### config.mk
export PLATFORM = ihp-sg13g2
export DESIGN_NAME = glb_arbiter
export DESIGN_NICKNAME = d
export VERILOG_FILES = /design/src/rtl/glb_arbiter.sv
export SDC_FILE = /design/constraint.sdc
export NUM_CORES = 1
export LEC_CHECK = 0
export BUFFER_PORTS_ARGS = -buffer_cell sg13g2_buf_4
export CORE_MARGIN = 20
export CORE_UTILIZATION = 39
export CTS_CLUSTER_DIAMETER = 150
export DETAILED_ROUTE_END_ITERATION = 16
export PLACE_DENSITY_LB_ADDON = 0.1
export SLEW_MARGIN = 20
export SYNTH_ARGS = -nofsm -noshare
export SYNTH_HDL_FRONTEND = slang
export SYNTH_SLANG_ARGS = --single-unit
### constraint.sdc
create_clock -name clk -period 2.4 [get_ports clk]
set_clock_uncertainty 0.2 [all_clocks]
set_input_delay 0.36 -clock clk [delete_from_list [all_inputs] [get_ports clk]]
set_output_delay 0.36 -clock clk [all_outputs]
set_load 0.01 [all_outputs]
### src/rtl/glb_arbiter.sv
// +------------------------------------------------------------------------+
// | glb_arbiter: two-requester round-robin arbiter for the GLB port set,   |
// | with burst lock, starvation cap and 1-cycle read-return routing.       |
// | Revision: 1.0                                                          |
// +------------------------------------------------------------------------+
`default_nettype none

module glb_arbiter #(
  parameter int ADDR_WIDTH = 32,
  parameter int DATA_WIDTH = 8,
  parameter int MAX_BURST  = 16
) (
  input  logic                    clk,
  input  logic                    rst,
  input  logic                    t_req,
  input  logic                    p_req,
  input  logic                    t_lock,
  input  logic                    p_lock,
  output logic                    t_gnt,
  output logic                    p_gnt,
  input  logic [3:0]              t_re,
  input  logic [3:0]              p_re,
  input  logic [3:0]              t_we,
  input  logic [3:0]              p_we,
  input  logic [ADDR_WIDTH-1:0]   t_addr,
  input  logic [ADDR_WIDTH-1:0]   p_addr,
  input  logic [DATA_WIDTH*4-1:0] t_wdata,
  input  logic [DATA_WIDTH*4-1:0] p_wdata,
  output logic [DATA_WIDTH*4-1:0] t_rdata,
  output logic [DATA_WIDTH*4-1:0] p_rdata,
  output logic                    t_rvalid,
  output logic                    p_rvalid,
  output logic [3:0]              glb_re,
  output logic [3:0]              glb_we,
  output logic [ADDR_WIDTH-1:0]   glb_r_addr,
  output logic [ADDR_WIDTH-1:0]   glb_w_addr,
  output logic [DATA_WIDTH*4-1:0] glb_w_data,
  input  logic [DATA_WIDTH*4-1:0] glb_r_data
);

  localparam int BW = $clog2(MAX_BURST + 1);
  localparam logic [BW-1:0] c_MAX_BURST = BW'(MAX_BURST);
  localparam logic [BW-1:0] c_ONE       = BW'(1);

  typedef enum logic [1:0] {
    OWN_NONE = 2'd0,
    OWN_T    = 2'd1,
    OWN_P    = 2'd2
  } owner_e;

  owner_e          r_owner;
  owner_e          r_rd_own;
  logic            r_rr_p;
  logic [BW-1:0]   r_burst;
  logic            r_rd_pend;

  owner_e          w_winner;
  owner_e          w_owner_nxt;
  logic            w_own_req;
  logic            w_oth_req;
  logic [BW-1:0]   w_burst_nxt;

  // Winner selection: a locked owner keeps the port unless the cap is hit under contention
  always_comb begin
    w_own_req = 1'b0;
    w_oth_req = 1'b0;
    w_winner  = OWN_NONE;
    case (r_owner)
      OWN_T: begin
        w_own_req = t_req;
        w_oth_req = p_req;
      end
      OWN_P: begin
        w_own_req = p_req;
        w_oth_req = t_req;
      end
      default: ;
    endcase
    if (rst) begin
      w_winner = OWN_NONE;
    end else if (r_owner != OWN_NONE && w_own_req &&
                 (r_burst < c_MAX_BURST || !w_oth_req)) begin
      w_winner = r_owner;
    end else if (t_req && !p_req) begin
      w_winner = OWN_T;
    end else if (p_req && !t_req) begin
      w_winner = OWN_P;
    end else if (t_req && p_req) begin
      w_winner = r_rr_p ? OWN_P : OWN_T;
    end
  end

  always_comb begin
    t_gnt      = 1'b0;
    p_gnt      = 1'b0;
    glb_re     = '0;
    glb_we     = '0;
    glb_r_addr = '0;
    glb_w_addr = '0;
    glb_w_data = '0;
    case (w_winner)
      OWN_T: begin
        t_gnt      = 1'b1;
        glb_re     = t_re;
        glb_we     = t_we;
        glb_r_addr = t_addr;
        glb_w_addr = t_addr;
        glb_w_data = t_wdata;
      end
      OWN_P: begin
        p_gnt      = 1'b1;
        glb_re     = p_re;
        glb_we     = p_we;
        glb_r_addr = p_addr;
        glb_w_addr = p_addr;
        glb_w_data = p_wdata;
      end
      default: ;
    endcase
  end

  always_comb begin
    w_owner_nxt = OWN_NONE;
    if (w_winner == OWN_T && t_lock) begin
      w_owner_nxt = OWN_T;
    end else if (w_winner == OWN_P && p_lock) begin
      w_owner_nxt = OWN_P;
    end
    w_burst_nxt = c_ONE;
    if (w_winner == r_owner) begin
      w_burst_nxt = (r_burst == c_MAX_BURST) ? r_burst : r_burst + c_ONE;
    end
  end

  always_ff @(posedge clk) begin
    if (rst) begin
      r_owner   <= OWN_NONE;
      r_rr_p    <= 1'b0;
      r_burst   <= c_ONE;
      r_rd_pend <= 1'b0;
      r_rd_own  <= OWN_NONE;
    end else begin
      r_owner   <= w_owner_nxt;
      r_burst   <= w_burst_nxt;
      r_rd_pend <= |glb_re;
      r_rd_own  <= w_winner;
      if (w_winner != OWN_NONE) begin
        r_rr_p <= (w_winner == OWN_T);
      end
    end
  end

  assign t_rvalid = !rst && r_rd_pend && (r_rd_own == OWN_T);
  assign p_rvalid = !rst && r_rd_pend && (r_rd_own == OWN_P);
  assign t_rdata  = glb_r_data;
  assign p_rdata  = glb_r_data;

endmodule

`default_nettype wire

==> results of run 1 <==
[placed cells by master (no fill, tap or decap), types with 3 or more instances in the layout]
cell      Yosys  routed
nand2b_1     75      75
buf_1       111      49
nor3_1        9       9
buf_4         8     260
or2_1         3       3
tiehi         1      11
nor4_1        3       3
inv_1         5       6
o21ai_1      74      74
nand3b_1     72      72
a21oi_1       4       4
and2_1        4       4
dfrbpq_1     11      11
nor2b_1       6       6
nand2_1       4       4
[power groups by stage]
stage                     sequential, mW  combinational, mW  clock [mW]
after floorplan                    0.263              0.253           0
after global placement             0.264              0.500           0
after detailed placement           0.264              0.508           0
after CTS                          0.261              0.510      0.0887
after global routing               0.261              0.543      0.0950
final                              0.261              0.506      0.0867
[per-stage QoR]
| stage | setup slack, ps | area, um2 |
|---|---|---|
| floorplan | 694.9 | 4523 |
| global placement | 429.2 | 7521 |
| detailed placement | 382.5 | 7521 |
| CTS | 312.1 | 7570 |
| global route | 200.0 | 7570 |
| finish | 338.3 | 7570 |
[state kept, by name (all words and copies together), names as in the netlist]
signal / cells
r_burst: 5
r_owner: 2
r_rd_own: 2
r_rd_pend: 1
r_rr_p: 1
[metal layers]
metal | share of wire, % | vias to the layer above | global-route usage (%)
Metal4 | 2.1 | 0 | 0.3438
Metal1 | - | 1680 | -
Metal5 | 0 | - | 0
Metal3 | 43 | 79 | 16.22
Metal2 | 55 | 1400 | 28.10
[critical path: cells and delay by family, from the launching register on]
family          cells  cell delay, ps
flops               1             220
compound gates      3             480
simple gates        1             180
buf+inv             3             450
[final cells by class]
class / count / area, um2
Clock buffer: 3 / 43.55
Fill cell: 583 / 3306
Sequential cell: 11 / 538.9
Inverter: 5 / 27.22
Tie cell: 11 / 79.83
Clock inverter: 1 / 5.443
Timing Repair Buffer: 309 / 4128
Multi-Input combinational cell: 269 / 2747
[cells by family (layout without fill, tap and decap cells)]
| family | count (synthesis) | in the layout |
|---|---|---|
| AOI/OAI and AO/OA | 81 | 81 |
| xor gates and xnor gates | 4 | 4 |
| buffers and inverters | 135 | 318 |
| DFF | 11 | 11 |
| other | 1 | 11 |
| and+or+nand+nor | 184 | 184 |
[worst max-delay path by stage]
stage	to	cells after the start	slack, ps
floorplan	glb_w_addr[27]	8	690
global placement	glb_r_addr[14]	8	430
detailed placement	glb_w_data[13]	9	380
CTS	glb_w_addr[5]	7	310
global route	glb_r_addr[5]	7	200
finish	glb_w_addr[5]	7	340
==> run summary, run 1 <==
The run finished with clean final reports. Global routing consumed, over all layers together, between 10% and 20% of the routing resources. The first global-routing pass estimated 25,500 um of wire. The number of antenna violations at the first check in global routing is 0. The worst slew slack as a fraction of its limit came out at 88.39%.

The number of placed I/O pins came out at 354. The fraction of the mapped netlist area in compound gates came out at 16.80%. For flop-to-flop paths, the worst setup slack is 910 ps. After Yosys synthesis, and, or, nand and nor cells account for 43.62% of the synthesized area. The switching power is approximately 0.24 mW. The height of the chip came out at 146.8 um. The total number of vias came out at 3,159. The sum of Metal3 wire segment lengths after detailed routing came out at between 7000 and 8000 um. The part of the power in the clock network came out at 10.2%. Internal power comes to 0.6123 mW. Counting instances in the post-synthesis netlist gives the leading cell types as buf_1, nand2b_1, o21ai_1. The largest fanout on the critical path came out at 6. Once layout is complete, the utilization of the core stands at 69.60%. The required time reported for the critical path endpoint is 1840 ps.

The maximum operating frequency came out at 485.0 MHz. After synthesis, the mean cell area works out to 10.70 um2. The source of the worst register-to-register timing path is r_owner[1]. The setup TNS after final layout is 0 ps. The hold path depth is 2.

The count of instances resized after the clock tree is built is 0. The most critical setup path has its startpoint at r_owner[1]. The number of max-fanout violations in the final report came out at 0. The TritonCTS sink count came out at 11. The peak ir drop on the vdd network is 0.002646 V.

The combined area of all synthesized cells is 4451 um2. The worst setup path is captured at an output port. In the final routing, the length of wire on Metal2 measures 9744 um.

The final-report setup violation count is 0. Dividing the detail-routed wire length by the instance count gives 29.28 um. The final critical path takes up 85.90% of the cycle. The number of antenna cells inserted came out at 0.

By area, the combinational part of the netlist is dominated by simple AND/OR/NAND/NOR gates. The fraction of power consumed by combinational cells came out at around three fifths. The number of pins with negative max-slew slack in the final report is 0. At the end of routability-driven placement, the weighted congestion stood at about 0.64. The cell count after synthesis is roughly 420. Measured in cells, the most critical reg-to-reg path has a length of 6. The via-per-instance ratio came out at 5.187.

The chip width came out at 146.8 um. The startpoint identified for the worst hold timing path is t_lock. The initial cell density of the core is 40.92%.

The initialized floorplan defines 27 standard-cell rows. The proportion of total power due to net switching is 28.27%. The post-route minimum period is 2062 ps. The xor and xnor area share after synthesis came out at 1.305%. For this floorplan the total number of well-tap instances is 0.

The buffers inserted during post-CTS setup optimization is 0. The remaining design rule violation count came out at 0. The largest net degree at the start of global routing came out at 9. The final standard cell count with taps included and fillers excluded is 609.

In the post-synthesis netlist, the cell with the most instances is buf_1. STA puts the critical path data arrival time at ~1500 ps. After synthesis the netlist holds a flip-flop and latch count of 11. The predominant post-synthesis flop cell is dfrbpq_1. Hold timing on the final database bottoms out at a slack of 134.3 ps. The cell type of the slowest stage on the worst timing path is dfrbpq_1. Setup repair after global routing left no endpoint under its margin. In this run the critical register-to-register path is captured at r_owner[1]. The floorplan step defined a die boundary enclosing ~22,000 um2. The DRC violation total after the first TritonRoute iteration came out at 125. The critical path goes through o21ai_1, a221oi_1, nand2b_1, buf_1, buf_1, o21ai_1, buf_4. The CTS buffer count came out at 3. The half-perimeter wire length after placement is 16,330 um. The cell type with the highest aggregate area in the netlist is nand3b_1. In this run the clock root is driven by a buf_4. The final net count is 792. The class of the tightest hold or removal check is primary input to register. The kind of critical path is register to output port. The remaining global-route overflow is 0. The number of H-tree levels came out at 1. By area the synthesized netlist is led by nand3b_1, buf_1, nand2b_1. The latest clock arrival within the worst-skew pair came out at 170 ps. The number of port buffers is 257.

The number of hold violations in the final report came out at 0. Clock-pin slew was measured on the worst setup and hold paths at 40 ps. Wires add up to 17,830 um. The mux cell area share after synthesis is 0%. The number of warnings issued by yosys came out at 1. The via count of the first global-routing pass was 3,246. Once detail routing completed, the nets flagged for antenna violations numbered 0.

Relative to the synthesized area, the layout overhead comes to 70.08%. The share of cells above drive strength 1 came out at 43.51%. The hold-critical path endpoint is r_owner[0]. TritonCTS built the clock tree. The power per unit of standard cell area is approximately 110 nW/um2. The number of detailed-route iterations in the first pass came out at 4. After layout, the design draws a total of 0.8541 mW. The Metal4 layer wire length in the routed design came out at 372 um. On the worst path, the slowest cell contributes a delay of 220 ps. For the pin with the worst max-slew slack, the measured transition is 291.1 ps. The core outline area came out at 10,880 um2.

In this run, placement finished with an instance count of 605. The count of maximum capacitance violations is 0. The clock passes through at most 2 buffers. The sequential-to-total area share from yosys stat is 12.11%. The distinct cell type count of the synthesized netlist came out at 27. The quantity of hold-fixing buffers added after cts is 0. The fraction of synthesized cell area taken by the top area cell type came out at 20.55%. The share of total power in sequential cells came out at between 30% and 40%. The analysis attributes to cell leakage a power of 280.5 nW. The worst setup path is launched from a register.
No activity file was read; power rests on OpenSTA's default activity.
==> run 2, diff against run 1 <==
- CORE_MARGIN: 20 -> unset
- CTS_CLUSTER_DIAMETER: 150 -> unset
- PLACE_DENSITY_LB_ADDON: 0.1 -> 0.08
==> run 2 against run 1 <==
Combinational power about the same. Fmax is 3.8% lower. Clock power fell by 1%. Register-to-register slack improved by 20 ps. First-iteration DRC count grew 34%. Die area decreased by 6.7%. Clock-buffer cell count did not move. Non-clock buffer count unchanged.
==> run summary, run 2 (same netlist as run 1, synthesis figures left out) <==
The critical path in this run is classified as register to output port. The average routed wire per standard cell came to 27.82 um (-5.0%). The remaining design rule violation count came to 0 (unchanged). The initial cell density of the core came out at 40.92% (unchanged).

Counting flops per register, the top entry is r_burst. The power per unit of standard cell area is 112.4 nW/um2 (-0.41%). The number of max-fanout violations in the final report is 0 (unchanged). The number of port buffers came out at 257 (unchanged).

The total number of vias was 3,188 (+0.92%). The latest clock arrival within the worst-skew pair came out at 170 ps (about the same). The site row count came out at 27 (unchanged). The hold path depth is 2 (unchanged). The cell count of the worst reg-to-reg path came out at 6 (unchanged). The number of detailed-route iterations in the first pass came to 4 (unchanged).

The most prevalent standard cell on the critical path is o21ai_1. The chip width is 141.8 um (-3.4%). The residual antenna-violating net count after detailed routing came out at 0 (unchanged). The peak ir drop on the vdd network came out at 0.007382 V (+180%). The number of H-tree levels came out at 1 (unchanged).

The number of hold violations in the final report came out at 0 (unchanged). The Metal4 layer wire length in the routed design came out at 503 um (+35%). The maximum root-to-sink buffer count is 2 (unchanged).

The worst hold slack is 135.1 ps (+0.7910 ps). The slew at the pin with the worst max-slew slack came out at 266.4 ps (-24.73 ps). The clock root buffer is buf_4.

The library cells used most frequently in the layout, excluding fill and tap cells, are buf_4, nand2b_1, o21ai_1, nand3b_1, buf_1. The kind of cell with the highest combined delay along the critical path is buffers and inverters. The worst slew slack as a fraction of its limit is 89.38% (+0.99 points). The tightest min-delay check is of the primary input to register type. The CTS buffer count came out at 3 (unchanged). The number of antenna cells inserted came out at 0 (unchanged).

The part of the power in the clock network came out at 10.1% (about the same). The sum of Metal3 wire segment lengths after detailed routing is 7577 um (-1.8%). The largest net degree at the start of global routing is 9 (unchanged). The TritonCTS sink count came out at 11 (unchanged). The worst setup path is launched from a register. The clock transition at the registers of the reported paths came out at 40 ps (about the same). The clock tree from TritonCTS is built. The count of maximum capacitance violations came out at 0 (unchanged). The via-per-instance ratio is 5.235 (+0.92%). The core outline area is 10,880 um2 (unchanged). The proportion of total power due to net switching came to 27.97% (-0.30 points). The remaining global-route overflow is 0 (unchanged). The half-perimeter wire length after placement was 15,520 um (-4.9%). The DRC violation total after the first TritonRoute iteration is 167 (+34%).

The final wirelength came out at 16,940 um (-5.0%). The buffers inserted during post-CTS setup optimization came out at 0 (unchanged). The slowest stage of the critical path belongs to the cell nand2b_1.

The wire length on Metal2 came out at 8862 um (-9.1%). The total track usage came out at 11.06% (+0.27 points). The capturing element type of the critical path is an output port. The final standard cell count with taps included and fillers excluded came out at 609 (unchanged). The number of flip-flops under the largest register name is 5 (unchanged). In the final layout, the registers with the most flip-flops are r_burst x5, r_owner x2, r_rd_own x2. The area growth from synthesis to layout is 69.87%. The number of fill cells is 587 (+0.69%). The ratio of final minimum period to clock period is 89.34% (+3.4 points). The share of total power in sequential cells came out at 30.7% (about the same).

The height of the chip is 141.8 um (-3.4%). The highest layer touched by signal routing is Metal4. The count of cell instances traversed by the critical path is 7 (unchanged).

The via count of the first global-routing pass was 3,336 (+2.8%). The required time reported for the critical path endpoint is 1840 ps (about the same). Walking the worst path, the cells encountered are o21ai_1, a221oi_1, nand2b_1, buf_2, buf_1, o21ai_1, buf_4.

The global-route wire length before repair is 24,580 um (-3.6%). The data arrival time of the critical path is 1580 ps (+80 ps). The number of placed I/O pins was 354 (unchanged). The quantity of hold-fixing buffers added after cts was 0 (unchanged). The routability congestion estimate came out at 0.6190 (-3.0%). The delay of the slowest critical-path stage came out at 230 ps (about the same). The share of cells above drive strength 1 is 44.01% (+0.49 points). The post-route minimum period came out at 2144 ps (+82.54 ps). The fraction of power consumed by combinational cells came out at 59.2% (about the same). The count of instances resized after the clock tree is built came to 0 (unchanged).

The largest fanout on the critical path was 8 (+2). The number of antenna violations at the first check in global routing is 0 (unchanged). The run finished with clean final reports. The count of buffer and inverter cells on the critical path is 3 (unchanged). Setup repair after global routing left no endpoint under its margin. The final-report setup violation count came to 0 (unchanged). The maximum operating frequency is 466.4 MHz (-3.8%). The commonest non-fill, non-tap cell in the layout is buf_4. The setup TNS after final layout came out at 0 ps (unchanged). The cell leakage power is 279.1 nW (-0.51%). The switching power came out at 0.2377 mW (-1.6%). The number of pins with negative max-slew slack in the final report came out at 0 (unchanged).

The die footprint came out at 20,110 um2 (-6.7%). The final net count is 792 (unchanged). The number of tap cells inserted came out at 0 (unchanged). The cell total after placement came out at 605 (unchanged).

The internal power component came out at 0.6117 mW (-0.11%).
[run 2: cell count changes in the layout (fill, tap and decap cells not counted)]
cell / change
buf_2: +4
buf_1: -3
buf_8: -1
[run 2: worst paths after layout]
check | end | startpoint | slack (ps)
min reg2reg | r_rr_p | r_rr_p | 170
max | glb_r_addr[16] | r_owner[1] | 260
max reg2reg | r_rd_own[1] | r_owner[1] | 930
min | r_owner[1] | p_lock | 140
[run 2: routing by layer]
layer | GRT usage, % | vias to the layer above
Metal5 | 0 | -
Metal4 | 0.2307 | 0
Metal3 | 17.64 | 85
Metal2 | 27.46 | 1421
Metal1 | - | 1682
[run 2: stage by stage]
stage / setup slack, ps / instance area, um2 / total power [mW] / util [%]
2_1_floorplan: 694.9 / 4523 / 0.5159 / -
3_3_place_gp: 361.9 / 7512 / 0.7601 / 69.07
3_5_place_dp: 296.8 / 7512 / 0.7679 / 69.07
4_1_cts: 268.9 / 7561 / 0.8548 / 69.52
5_1_grt: 119.6 / 7561 / 0.8977 / 69.52
6_report: 255.8 / 7561 / 0.8496 / 69.52
[run 2: power by group through the flow]
stage / Clock, mW / Combinational (mW) / Sequential, mW
floorplan: 0 / 0.253 / 0.263
global placement: 0 / 0.496 / 0.264
detailed placement: 0 / 0.504 / 0.264
CTS: 0.0882 / 0.506 / 0.261
global route: 0.0971 / 0.539 / 0.262
finish: 0.0855 / 0.503 / 0.261
[run 2: layout make-up]
| type | instances | area, um2 | share of cell area, % |
|---|---|---|---|
| Tie cell | 11 | 79.83 | 1.056 |
| Sequential cell | 11 | 538.9 | 7.127 |
| Clock buffer | 3 | 43.55 | 0.5760 |
| Multi-Input combinational cell | 269 | 2747 | 36.33 |
| Timing Repair Buffer | 309 | 4119 | 54.48 |
| Clock inverter | 1 | 5.443 | 0.07199 |
| Inverter | 5 | 27.22 | 0.3600 |
==> run 3, diff against run 2 <==
- ABC_AREA: unset -> 1
- CORE_ASPECT_RATIO: unset -> 1.25
- CORE_UTILIZATION: 39 -> 35
==> run 3 against run 2 <==
Wire length up 1.4%. Die area is 5.8% lower. Via count decreased by 11%. Largest power group unchanged. Cell area fell by 10%. Fmax grew 0.48%. Register-to-register slack lost 30 ps. Cell count down 3.0%. Combinational power grew 7.4%.
==> run summary, run 3 <==
The run finished with clean final reports. The residual antenna-violating net count after detailed routing came to 0 (unchanged). STA classifies the critical path endpoint as an output port. The number of antenna cells inserted came to 0 (unchanged).

The hold path depth is 2 (unchanged). The sequential-to-total area share from yosys stat came out at 14.67% (+2.6 points). r_burst holds more flip-flops than any other register. The initial cell density of the core came out at 36.75% (-4.2 points). The number of H-tree levels is 1 (unchanged). The number of fill cells came out at 528 (-10%).

The area after detailed placement came out at 6724 um2 (-10%). Traced cell by cell, the critical path runs through nand2_1, nand2_1, nand3_1, nand2_2, nand3_1, buf_4, buf_1, buf_1, o21ai_1, buf_4. In this run the critical register-to-register path is captured at r_burst[0]. The count of instances resized after the clock tree is built came to 0 (unchanged). The core outline area came out at 9997 um2 (-8.1%). The wire length on Metal2 came out at 8399 um (-5.2%).

From synthesis to final layout, the design area changed by 84.35%. The clock root buffer is buf_4. The maximum operating frequency is 468.6 MHz (+0.48%). The multi-input combinational cell area is 1693 um2 (-38%). The maximum root-to-sink buffer count is 2 (unchanged). The via count of the first global-routing pass came out at 3,113 (-6.7%).

The TritonCTS sink count came out at 11 (unchanged). STA classifies the critical path startpoint as a register. The fraction of synthesized cell area taken by the top area cell type is 19.16% (-1.4 points). The remaining global-route overflow came out at 0 (unchanged). The total number of vias is 2,836 (-11%).

The Metal4 layer wire length in the routed design was 268 um (-47%). The average routed wire per standard cell is 29.06 um (+4.5%). The peak ir drop on the vdd network came out at 0.002306 V (-69%). The final wirelength came to 17,180 um (+1.4%). The biggest area contributor in the post-synthesis netlist is buf_1. The quantity of hold-fixing buffers added after cts came to 0 (unchanged). The total track usage came out at 12.18% (+1.1 points). In this run the worst setup path begins at r_owner[1]. The design area is 6773 um2 (-10%). Yosys instantiated no cell more often than buf_1. The number of port buffers came out at 257 (unchanged).

The largest net degree at the start of global routing is 9 (unchanged). The cell count of the worst reg-to-reg path is 9 (+3). The number of detailed-route iterations in the first pass is 4 (unchanged). The share of cells above drive strength 1 is 47.21% (+3.2 points).

The kind of cell adding the most delay to the critical path is buffers and inverters. Leaving out fill and tap cells, the most frequent cell in the layout is buf_4. The count of maximum capacitance violations is 0 (unchanged). The required time reported for the critical path endpoint is 1840 ps (about the same). The most used flip-flop cell after synthesis is dfrbpq_1. The largest fanout on the critical path is 8 (unchanged). The synthesized flop and latch total came out at 11 (unchanged). The routability congestion estimate came out at 0.7021 (+13%). The number of antenna violations at the first check in global routing came out at 0 (unchanged). The delay of the slowest critical-path stage came out at 240 ps (about the same). The count of cell instances traversed by the critical path is 10 (+3). The sum of Metal3 wire segment lengths after detailed routing was 8509 um (+12%). The slew at the pin with the worst max-slew slack was 254.7 ps (-11.70 ps). The data arrival time of the critical path came out at 1570 ps (about the same). The worst setup path is of the register to output port kind. The combined area of all synthesized cells came out at 3674 um2 (-17%). The ratio of final minimum period to clock period is 88.91% (-0.43 points). The site row count is 29 (+7.4%).

The cell type of the slowest stage on the worst timing path is dfrbpq_1. The die footprint is 18,940 um2 (-5.8%). The number of tap cells inserted was 0 (unchanged). After synthesis, the most frequently instantiated cells are buf_1, inv_1, nand2_1.

The cell total after placement is 587 (-3.0%). The CTS buffer count is 3 (unchanged). The distinct cell type count of the synthesized netlist was 20 (-26%).

The number of hold violations in the final report came out at 0 (unchanged). The global-route wire length before repair is 24,110 um (-1.9%). The DRC violation total after the first TritonRoute iteration came to 95 (-43%).

The average footprint of a synthesized cell came out at 9.140 um2 (-15%). TritonCTS built the clock tree. In the final layout, the registers with the most flip-flops are r_burst x5, r_owner x2, r_rd_own x2.

The clock transition at the registers of the reported paths came out at 40 ps (about the same). The number of pins with negative max-slew slack in the final report came out at 0 (unchanged). The timing endpoint of the critical path is glb_r_addr[11]. The post-route minimum period is 2134 ps (-10.32 ps).

The power per unit of standard cell area is 132.4 nW/um2 (+18%). The final-report setup violation count is 0 (unchanged). The final standard cell count with taps included and fillers excluded was 591 (-3.0%).

The count of buffer and inverter cells on the critical path came out at 4 (+1). Setup repair after global routing left no endpoint under its margin. The via-per-instance ratio is 4.799 (-8.3%). The min-delay analysis places its worst path in the category primary input to register. The cell count after synthesis is 402 (-3.4%). The worst slew slack as a fraction of its limit is 89.84% (+0.47 points). The remaining design rule violation count was 0 (unchanged). The half-perimeter wire length after placement is 16,100 um (+3.8%). The number of max-fanout violations in the final report came to 0 (unchanged). The cell leakage power was 272.2 nW (-2.5%). The final net count is 774 (-2.3%). The number of placed I/O pins is 354 (unchanged). The final standard cell utilization of the core is 67.75% (-1.8 points). The worst-case register-to-register setup slack came to 900 ps (-30 ps). In this run the critical register-to-register path is launched from r_owner[1].

The total area of sequential cells came out at 538.9 um2 (unchanged). The number of warnings issued by yosys came out at 1 (unchanged). The buffers inserted during post-CTS setup optimization came out at 0 (unchanged). The top cell types in the final layout, fill and taps aside, are buf_4, inv_1, nand2_1, o21ai_1, buf_1.

The height of the chip came out at 149.6 um (+5.4%). By area the synthesized netlist is led by buf_1, o21ai_1, dfrbpq_1. The latest clock arrival within the worst-skew pair is 170 ps (about the same).

The setup TNS after final layout came out at 0 ps (unchanged). The chip width came out at 126.6 um (-11%). The number of flip-flops under the largest register name came out at 5 (unchanged).
run 3: cell count changes after synthesis, moves of 6 or more:
| cell | change |
|---|---|
| buf_4 | -6 |
| buf_1 | -14 |
| inv_1 | +72 |
| nand2_1 | +70 |
| buf_8 | +9 |
| nand4_1 | +10 |
| nand3b_1 | -72 |
| nand2_2 | +12 |
| nand3_1 | +6 |
| nand2b_1 | -73 |
| nor2_1 | +8 |
run 3: per-layer routing:
layer   global-route usage, %  up-vias  part of all wire, %
Metal1                      -     1500                    -
Metal2                  26.58     1295                   49
Metal3                  22.21       41                   50
Metal4                 0.3278        0                  1.6
Metal5                      0        -                    0
run 3: cell families (layout without fill, tap and decap cells):
group,after synthesis,count (layout),share of synthesized area [%]
buffers and inverters,193,372,39.06
DFF,11,11,14.67
AOI/OAI and AO/OA,71,71,17.53
xor gates and xnor gates,3,3,1.185
other,1,11,0.1975
and+or+nand+nor,123,123,27.36
run 3: worst min-delay path by stage:
| stage | from | to | slack, ps |
|---|---|---|---|
| 3_5_place_dp | r_rr_p | r_rr_p | 140 |
| 3_3_place_gp | r_rr_p | r_rr_p | 130 |
| 2_1_floorplan | r_rr_p | r_rr_p | 100 |
| 4_1_cts | rst | r_rr_p | 120 |
| 6_report | rst | r_rr_p | 120 |
| 5_1_grt | rst | r_rr_p | 120 |
run 3: area by class of cell:
type	count	area share [%]
Clock buffer	3	0.6429
Clock inverter	1	0.08036
Inverter	80	6.563
Multi-Input combinational cell	197	24.99
Sequential cell	11	7.956
Tie cell	11	1.179
Timing Repair Buffer	288	58.59
run 3: power breakdown:
part           total, mW  internal, mW  switching, mW
clock             0.0866        0.0472         0.0393
combinational      0.540         0.312          0.228
sequential         0.270         0.264        0.00642
total              0.897         0.623          0.274
run 3: stage by stage:
step	total power, mW	setup WS [ps]	hold slack [ps]
5_1_grt	0.9487	139.0	115.3
2_1_floorplan	0.5108	625.6	104.6
4_1_cts	0.9025	280.1	117.6
3_5_place_dp	0.8142	293.2	138.7
3_3_place_gp	0.8084	317.5	128.7
6_report	0.8971	266.1	121.1
